**src/rtl/zbt_arbiter_pkg.sv**
```systemverilog
// zbt_arbiter_pkg: shared widths, port ids, read latency and helpers for the ZBT arbiter
package zbt_arbiter_pkg;
    localparam int LOG_ADDR   = 16;
    localparam int LOG_MEM    = 16;
    localparam int ARB_PORTS  = 3;
    localparam int ARB_RD_LAT = 3;

    typedef logic [1:0] port_t;

    localparam port_t ARB_P_DISP = 2'd0;
    localparam port_t ARB_P_CAP  = 2'd1;
    localparam port_t ARB_P_PROC = 2'd2;

    function automatic logic [ARB_PORTS-1:0] port_onehot(input port_t p);
        return ARB_PORTS'(1) << p;
    endfunction

    // Starvation counter step: clear when idle or served, otherwise count up and stick at 15.
    function automatic logic [3:0] cnt_next(input logic [3:0] c, input logic r, input logic a);
        return (!r || a) ? 4'd0 : (c == 4'd15) ? c : c + 4'd1;
    endfunction
endpackage

```
**src/rtl/zbt_arb_tag_pipe.sv**
```systemverilog
// zbt_arb_tag_pipe: DEPTH-stage {valid, port} shift register that routes read returns
// Ports: clock, reset_n (async active-low), i_valid/i_port (tag loaded every cycle),
//        o_valid/o_port (tag leaving the last stage, DEPTH cycles later). DEPTH >= 2.
module zbt_arb_tag_pipe
    import zbt_arbiter_pkg::*;
#(
    parameter int DEPTH = ARB_RD_LAT
) (
    input  logic  clock,
    input  logic  reset_n,
    input  logic  i_valid,
    input  port_t i_port,
    output logic  o_valid,
    output port_t o_port
);
    logic [DEPTH-1:0] r_valid;
    port_t            r_port [DEPTH];

    always_ff @(posedge clock or negedge reset_n) begin
        if (!reset_n) begin
            r_valid <= '0;
            for (int i = 0; i < DEPTH; i++) r_port[i] <= ARB_P_DISP;
        end else begin
            r_valid   <= {r_valid[DEPTH-2:0], i_valid};
            r_port[0] <= i_port;
            for (int i = 1; i < DEPTH; i++) r_port[i] <= r_port[i-1];
        end
    end

    assign o_valid = r_valid[DEPTH-1];
    assign o_port  = r_port[DEPTH-1];
endmodule

```
**src/rtl/zbt_arbiter.sv**
```systemverilog
// zbt_arbiter: shares one ZBT SRAM port between display (0), capture (1) and processing (2)
// Ports: clock, reset_n (async active-low); req/wr per port with addr0..2, wdata1/2;
//        ack (combinational one-hot grant); rvalid/rdata (read return, 3 cycles after ack);
//        mem_wr/mem_addr/mem_write (registered ZBT command), mem_data (ZBT read data).
module zbt_arbiter
    import zbt_arbiter_pkg::*;
#(
    parameter int STARVE_LIMIT = 8
) (
    input  logic                 clock,
    input  logic                 reset_n,
    input  logic [ARB_PORTS-1:0] req,
    input  logic [ARB_PORTS-1:0] wr,
    input  logic [LOG_ADDR-1:0]  addr0,
    input  logic [LOG_ADDR-1:0]  addr1,
    input  logic [LOG_ADDR-1:0]  addr2,
    input  logic [LOG_MEM-1:0]   wdata1,
    input  logic [LOG_MEM-1:0]   wdata2,
    output logic [ARB_PORTS-1:0] ack,
    output logic [ARB_PORTS-1:0] rvalid,
    output logic [LOG_MEM-1:0]   rdata,
    output logic                 mem_wr,
    output logic [LOG_ADDR-1:0]  mem_addr,
    output logic [LOG_MEM-1:0]   mem_write,
    input  logic [LOG_MEM-1:0]   mem_data
);
    localparam logic [3:0] LIMIT = 4'(STARVE_LIMIT);

    logic [3:0]          r_cnt1;
    logic [3:0]          r_cnt2;
    port_t               r_last_rr;
    logic                w_st1;
    logic                w_st2;
    logic                w_gv;
    logic                w_gwr;
    logic                w_tv;
    port_t               w_rr;
    port_t               w_gp;
    port_t               w_tp;
    logic [LOG_ADDR-1:0] w_gaddr;
    logic [LOG_MEM-1:0]  w_gdata;

    // Starving ports beat port 0; otherwise port 0 first, then round-robin between 1 and 2.
    always_comb begin
        w_st1   = req[1] && r_cnt1 >= LIMIT;
        w_st2   = req[2] && r_cnt2 >= LIMIT;
        w_rr    = (r_last_rr == ARB_P_CAP) ? ARB_P_PROC : ARB_P_CAP;
        w_gp    = (w_st1 && w_st2)    ? w_rr       :
                  w_st1               ? ARB_P_CAP  :
                  w_st2               ? ARB_P_PROC :
                  req[0]              ? ARB_P_DISP :
                  (req[1] && req[2])  ? w_rr       :
                  req[1]              ? ARB_P_CAP  : ARB_P_PROC;
        // Requests are ignored while reset is held so nobody sees a phantom ack.
        w_gv    = reset_n && |req;
        ack     = w_gv ? port_onehot(w_gp) : '0;
        w_gwr   = |(ack & wr & 3'b110);
        w_gaddr = ack[1] ? addr1 : ack[2] ? addr2 : addr0;
        w_gdata = ack[1] ? wdata1 : wdata2;
    end

    always_ff @(posedge clock or negedge reset_n) begin
        if (!reset_n) begin
            r_cnt1    <= '0;
            r_cnt2    <= '0;
            r_last_rr <= ARB_P_PROC;
            mem_wr    <= 1'b0;
            mem_addr  <= '0;
            mem_write <= '0;
        end else begin
            r_cnt1    <= cnt_next(r_cnt1, req[1], ack[1]);
            r_cnt2    <= cnt_next(r_cnt2, req[2], ack[2]);
            if (ack[1] || ack[2]) r_last_rr <= w_gp;
            mem_wr    <= w_gwr;
            if (w_gv) mem_addr <= w_gaddr;
            mem_write <= w_gwr ? w_gdata : '0;
        end
    end

    zbt_arb_tag_pipe #(.DEPTH(ARB_RD_LAT)) u_tag_pipe (
        .clock   (clock),
        .reset_n (reset_n),
        .i_valid (w_gv && !w_gwr),
        .i_port  (w_gp),
        .o_valid (w_tv),
        .o_port  (w_tp)
    );

    assign rvalid = w_tv ? port_onehot(w_tp) : '0;
    assign rdata  = mem_data;
endmodule

```
**config.mk**
```make
export PLATFORM = asap7
export DESIGN_NAME = zbt_arbiter
export DESIGN_NICKNAME = d
export VERILOG_FILES = /design/src/rtl/zbt_arbiter_pkg.sv /design/src/rtl/zbt_arb_tag_pipe.sv /design/src/rtl/zbt_arbiter.sv
export SDC_FILE = /design/constraint.sdc
export NUM_CORES = 1
export LEC_CHECK = 0
export ABC_AREA = 1
export BUFFER_PORTS_ARGS = -buffer_cell BUFx2_ASAP7_75t_R
export CAP_MARGIN = 20
export CORE_MARGIN = 0.5
export CORE_UTILIZATION = 30
export CORNER = TC
export DETAILED_ROUTE_END_ITERATION = 6
export PLACE_DENSITY_LB_ADDON = 0.3
export SLEW_MARGIN = 0
export SYNTH_ARGS = -nofsm -noshare
export SYNTH_HDL_FRONTEND = slang
export SYNTH_SLANG_ARGS = --single-unit
```
**constraint.sdc**
```tcl
# times in ps, capacitances in fF
create_clock -name clock -period 560 [get_ports clock]
set_input_delay 112 -clock clock [delete_from_list [all_inputs] [get_ports clock]]
set_output_delay 112 -clock clock [all_outputs]
set_load 2 [all_outputs]
```
==> results.toml, run 1 <==
[clocking]
ctsResizeCount = 0
cts_buffers = 5
clk_root_buffer_cell = "BUFx4"
cts-htree-levels = 2
post-cts-setup-buffers = 0
cts.path.max_buffers = 2
cts_sinks = 52
cts_hold_buf = 0
clk_pin_slew_ps = 30
clk_latency_ps = 60
cts_tree = "done"

[logic_synthesis]
ys_ff_latch = 52
synthFlopType = "DFFASRHQNx1"
synthMostInstantiatedCell = "INVx1"
syn-mean-instance-area_um2 = 0.127
synth_top_area_share_pct = 41.6
synth_area_leaders = "DFFASRHQNx1, OAI21x1, NAND2x1"
synthesis.instances = 373
seq_area_frac_synth_pct = 41.6
ys_types = 26
synthTopCellsByCount = "INVx1, NAND2x1, DFFASRHQNx1"
netlist_area_um2 = 47.4
ys_warn_count = 1
yosysTopAreaCell = "DFFASRHQNx1"
synthArstFlopShare_pct = 100

[drt]
drt_iter0_drc = 36
drc_errors = 0
wl_m3_um = 444
antenna_left = 0
drt-m2-wl_um = 354
vias_per_cell = 5.53
wl_um = 957
vias = 3444
first_pass_iters = 3
wl_per_cell_um = 1.54
dr_wl_m4_um = 104

[global_route]
grt_pass1_wl_um = 1530
grt_max_degree = 53
track_usage_pct = 6.60
grt-ovfl-total = 0
first_global_vias = 3409

[timing]
grt_setup_unrepaired = "no"
finalSetupViolations = 0
tns_ps = 0
final-max-slew-violation-count = 0
relSlewSlack_pct = 30.4
hold_viol = 0
fmax_ghz = 2.06
min_period_over_period_pct = 86.6
fin_skew_ps = 3.65
holdWs_ps = 43.7
fin_crit_ps = 485
worst_slew_pin_slew_ps = 223

[floorplanning]
dieWidth_um = 13.6
core_area_um2 = 155
fp.dieH_um = 13.6
die-area_um2 = 184
core.rowCount = 46
start_util_pct = 30.6
io_pins = 159

[pwr]
leakage_nw = 38.6
ir_drop_mv = 1.17
powerDensity_nw_per_um2 = 3880

[worst_hold_path]
hp-class = "reg -> reg"

[setup_path]
criticalPathCategory = "reg -> out"
cp.required_ps = 448
cp-start-kind = "flip-flop"
crit_path_top_delay_cell = "DFFASRHQNx1"
cp-end-kind = "output port"
crit_path_max_fanout = 15
crit_path_frequent_cell = "NAND2x2"
arrival_ps = 373
crit_chain = "INVx1 -> NAND2x2 -> INVx2 -> AND3x4 -> INVx3 -> NAND2x2 -> NOR2x2 -> BUFx2"
slowest_delay_ps = 74

[place]
port_buffers = 125
hpwl_um = 742
gp_congestion = 0.570
placed_cells = 615

[finish]
nets = 634
post_layout_nonfiller_instances = 623
area_delta_synth_final_pct = 27.0
antennaDiodeCount = 0
layout-drive-gt1-share_pct = 34.5
fillers = 810
postLayoutCoreUtil_pct = 38.8

[status]
status = "complete, no violations"

[flow_run]
max-cap-violations = 0
==> power breakdown <==
group | switching [mW] | internal [mW]
Sequential | 0.00435 | 0.0892
Combinational | 0.0483 | 0.0337
Clock | 0.0374 | 0.0201
==> layout make-up <==
cell class / count / area, um2 / area share, %
tie: 52 / 2.27 / 3.78
tap: 92 / 2.68 / 4.46
clock buffer: 6 / 0.583 / 0.969
clock inverter: 2 / 0.190 / 0.315
sequential: 52 / 19.7 / 32.8
timing repair buffer: 132 / 9.72 / 16.2
multi-input combinational: 198 / 21.0 / 34.9
inverter: 89 / 3.97 / 6.59
==> flip-flops by register name, summed over array words and instances (netlist names) <==
signal / count
r_cnt2: 4
u_tag_pipe.o_port: 2
r_last_rr: 2
mem_wr: 1
u_tag_pipe.r_port: 4
mem_addr: 16
u_tag_pipe.r_valid: 3
r_cnt1: 4
mem_write: 16
==> per-layer routing <==
metal	part of all wire (%)	track usage [%]	vias to the layer above
M7	0	0	-
M6	0.31	0.330	0
M5	5.3	2.41	14
M4	11	2.58	81
M3	46	12.7	202
M2	37	14.5	1791
M1	-	-	1356
==> final timing paths <==
check / start / slack (ps) / endpoint / depth (start not counted)
worst max-delay path: r_cnt2[3] / 75 / ack[1] / 8
worst min-delay path: u_tag_pipe.r_valid[0] / 44 / u_tag_pipe.r_valid[1] / 1
worst max register to register: r_cnt2[3] / 144 / mem_write[1] / 11
worst min register to register: u_tag_pipe.r_valid[0] / 44 / u_tag_pipe.r_valid[1] / 1
max in group asynchronous: reset_n / 400 / r_last_rr[1] / 2
min in group asynchronous: reset_n / 91 / mem_addr[2] / 2
==> logic make-up after synthesis <==
| logic type | synth area share (%) |
|---|---|
| buffers and inverters | 13.9 |
| AND/OR/NAND/NOR | 23.7 |
| AO/OA/AOI/OAI | 20.0 |
| flip-flops | 41.6 |
| XOR/XNOR | 0.677 |
| other | 0.0924 |
==> cells in the final DEF (no fill, tap or decap) <==
master       count
AO21x1           6
OAI21x1         46
NOR3x1           1
AOI22x1          5
NOR2x2          10
NAND3x1          3
AND3x4           1
INVx1           85
OA21x2           3
AND3x1           4
AO21x2           1
OR3x1            1
BUFx3            7
BUFx4            5
BUFx2          126
INVx3            2
INVx2            3
NOR2x1          14
NAND2x2          3
INVx6            1
OA211x2          1
TIEHIx1         52
AOI21x1         17
AOI211x1         2
DFFASRHQNx1     52
NAND2x1         60
AND2x2          18
XNOR2x2          2
==> stage by stage <==
stage	area [um2]	total power, mW	setup WS [ps]
2_1_floorplan	49.6	0.155	148
3_3_place_gp	59.4	0.178	90.4
3_5_place_dp	59.4	0.179	90.3
4_1_cts	60.2	0.236	72.1
5_1_grt	60.2	0.244	57.9
6_report	60.2	0.233	75.2
==> critical path: cells and delay by family (launching register included) <==
kind / cells / cell delay, ps
buf+inv: 4 / 86
flops: 1 / 74
simple gates: 4 / 147
Power figures use the tool's default switching activity.
==> run 2: changes to the inputs <==
--- a/config.mk
+++ b/config.mk
@@ -11,6 +11,7 @@
 export CORE_MARGIN = 0.5
 export CORE_UTILIZATION = 30
 export CORNER = TC
+export CTS_BUF_LIST = BUFx8_ASAP7_75t_R
 export DETAILED_ROUTE_END_ITERATION = 6
 export PLACE_DENSITY_LB_ADDON = 0.3
 export SLEW_MARGIN = 0
==> run 2 against run 1 <==
Compared with the run above: critical path depth stayed put; clock skew down 1.1 ps; total power increased by 6.3%; critical endpoint unchanged; largest power group unchanged.
==> results.toml, run 2 (synthesized netlist as in run 1, its figures left out) <==
[drt]
wl_per_cell_um = 1.54
wl_um = 959
wl_m3_um = 439
antenna_left = 0
drt_iter0_drc = 33
drt-m2-wl_um = 359
vias_per_cell = 5.55
first_pass_iters = 3
dr_wl_m4_um = 105
vias = 3460
drc_errors = 0

[timing]
fin_skew_ps = 2.59
holdWs_ps = 45.5
hold_viol = 0
final-max-slew-violation-count = 0
grt_setup_unrepaired = "no"
finalSetupViolations = 0
fin_crit_ps = 472
tns_ps = 0
setup_ws_ps = 87.8
min_period_over_period_pct = 84.3
relSlewSlack_pct = 30.4
worst_slew_pin_slew_ps = 223
fmax_ghz = 2.12

[finish]
area_delta_synth_final_pct = 27.7
nets = 634
mostFrequentLayoutCell = "BUFx2"
post_layout_nonfiller_instances = 623
top_regs = "mem_addr x16, mem_write x16"
layout-drive-gt1-share_pct = 34.3
postLayoutCoreUtil_pct = 39.0
mostFrequentLayoutCells = "BUFx2, INVx1, NAND2x1, DFFASRHQNx1, TIEHIx1"
fillers = 810
antennaDiodeCount = 0

[worst_hold_path]
hp-class = "reg -> reg"

[clocking]
clk_pin_slew_ps = 19
cts_hold_buf = 0
cts_buffers = 5
ctsResizeCount = 0
cts_tree = "done"
clk_latency_ps = 50
post-cts-setup-buffers = 0
cts_sinks = 52
cts-htree-levels = 2
clk_root_buffer_cell = "BUFx8"
cts.path.max_buffers = 2

[pwr]
cell_internal_pwr_uw = 156
power_switching_uw = 91.3
power_frac_clock_pct = 28.9
ir_drop_mv = 1.34
comb_power_share_pct = 33.1
powerDensity_nw_per_um2 = 4100
swShare_pct = 36.9
leakage_nw = 39.1
seq_power_share_pct = 38.0

[setup_path]
cp-start-kind = "flip-flop"
arrival_ps = 360
criticalPathCategory = "reg -> out"
crit_path_max_fanout = 15
cp-end-kind = "output port"
cp.required_ps = 448

[place]
gp_congestion = 0.570
placed_cells = 615
port_buffers = 125
dp_slack_ps = 90.3
hpwl_um = 742

[floorplanning]
dieWidth_um = 13.6
core.rowCount = 46
die-area_um2 = 184
io_pins = 159
start_util_pct = 30.6
core_area_um2 = 155
fp.dieH_um = 13.6

[global_route]
grt_max_degree = 53
track_usage_pct = 6.60
grt-ovfl-total = 0
grt_pass1_wl_um = 1530
first_global_vias = 3416

[status]
status = "complete, no violations"

[flow_run]
max-cap-violations = 0
-- run 2: cell count changes in the layout (fill, tap and decap cells not counted), sizes merged --
| cell | before | now |
|---|---|---|
| BUF | 138 | 137 |
| INV | 91 | 92 |
-- run 2: cell type report --
type | count | area (um2) | share of cell area, %
Clock buffer | 5 | 0.875 | 1.45
Tie cell | 52 | 2.27 | 3.76
Multi-Input combinational cell | 198 | 21.0 | 34.8
Inverter | 89 | 3.97 | 6.56
Tap cell | 92 | 2.68 | 4.43
Timing Repair Buffer | 132 | 9.72 | 16.1
Sequential cell | 52 | 19.7 | 32.6
Clock inverter | 3 | 0.233 | 0.386
-- run 2: worst max-delay path, cell delays in order, from the launching register on --
cell and delay, ps:
DFFASRHQNx1 71, INVx1 23, NAND2x2 17, INVx2 13, AND3x4 30, INVx3 13, NAND2x2 48, NOR2x2 52
BUFx2 37
-- run 2: per-layer routing --
layer	track usage [%]	share of wire, %	up-vias
M3	12.7	46	200
M2	14.5	37	1806
M4	2.58	11	84
M1	-	-	1356
M7	0	0	-
M5	2.41	5.4	14
M6	0.330	0.31	0
-- run 2: path summary, 6_finish.rpt --
kind / depth (start not counted) / slack, ps / from / to
max: 8 / 88 / r_cnt2[3] / ack[1]
min: 1 / 45 / u_tag_pipe.r_valid[0] / u_tag_pipe.r_valid[1]
max reg2reg: 11 / 147 / r_cnt2[3] / mem_write[1]
min reg2reg: 1 / 45 / u_tag_pipe.r_valid[0] / u_tag_pipe.r_valid[1]
max in group asynchronous: 2 / 385 / reset_n / r_last_rr[1]
min in group asynchronous: 2 / 103 / reset_n / mem_addr[2]
-- run 2: through the flow --
step                instance area, um2  total power, mW
floorplan                         49.6            0.155
global placement                  59.4            0.178
detailed placement                59.4            0.179
CTS                               60.5            0.251
global route                      60.5            0.259
finish                            60.5            0.248
-- run 2: power groups by stage --
stage / Combinational (mW) / Sequential (mW) / Clock [mW]
finish: 0.0820 / 0.0941 / 0.0717
global route: 0.0871 / 0.0945 / 0.0769
CTS: 0.0828 / 0.0941 / 0.0737
detailed placement: 0.0826 / 0.0962 / 0
global placement: 0.0821 / 0.0961 / 0
floorplan: 0.0596 / 0.0957 / 0
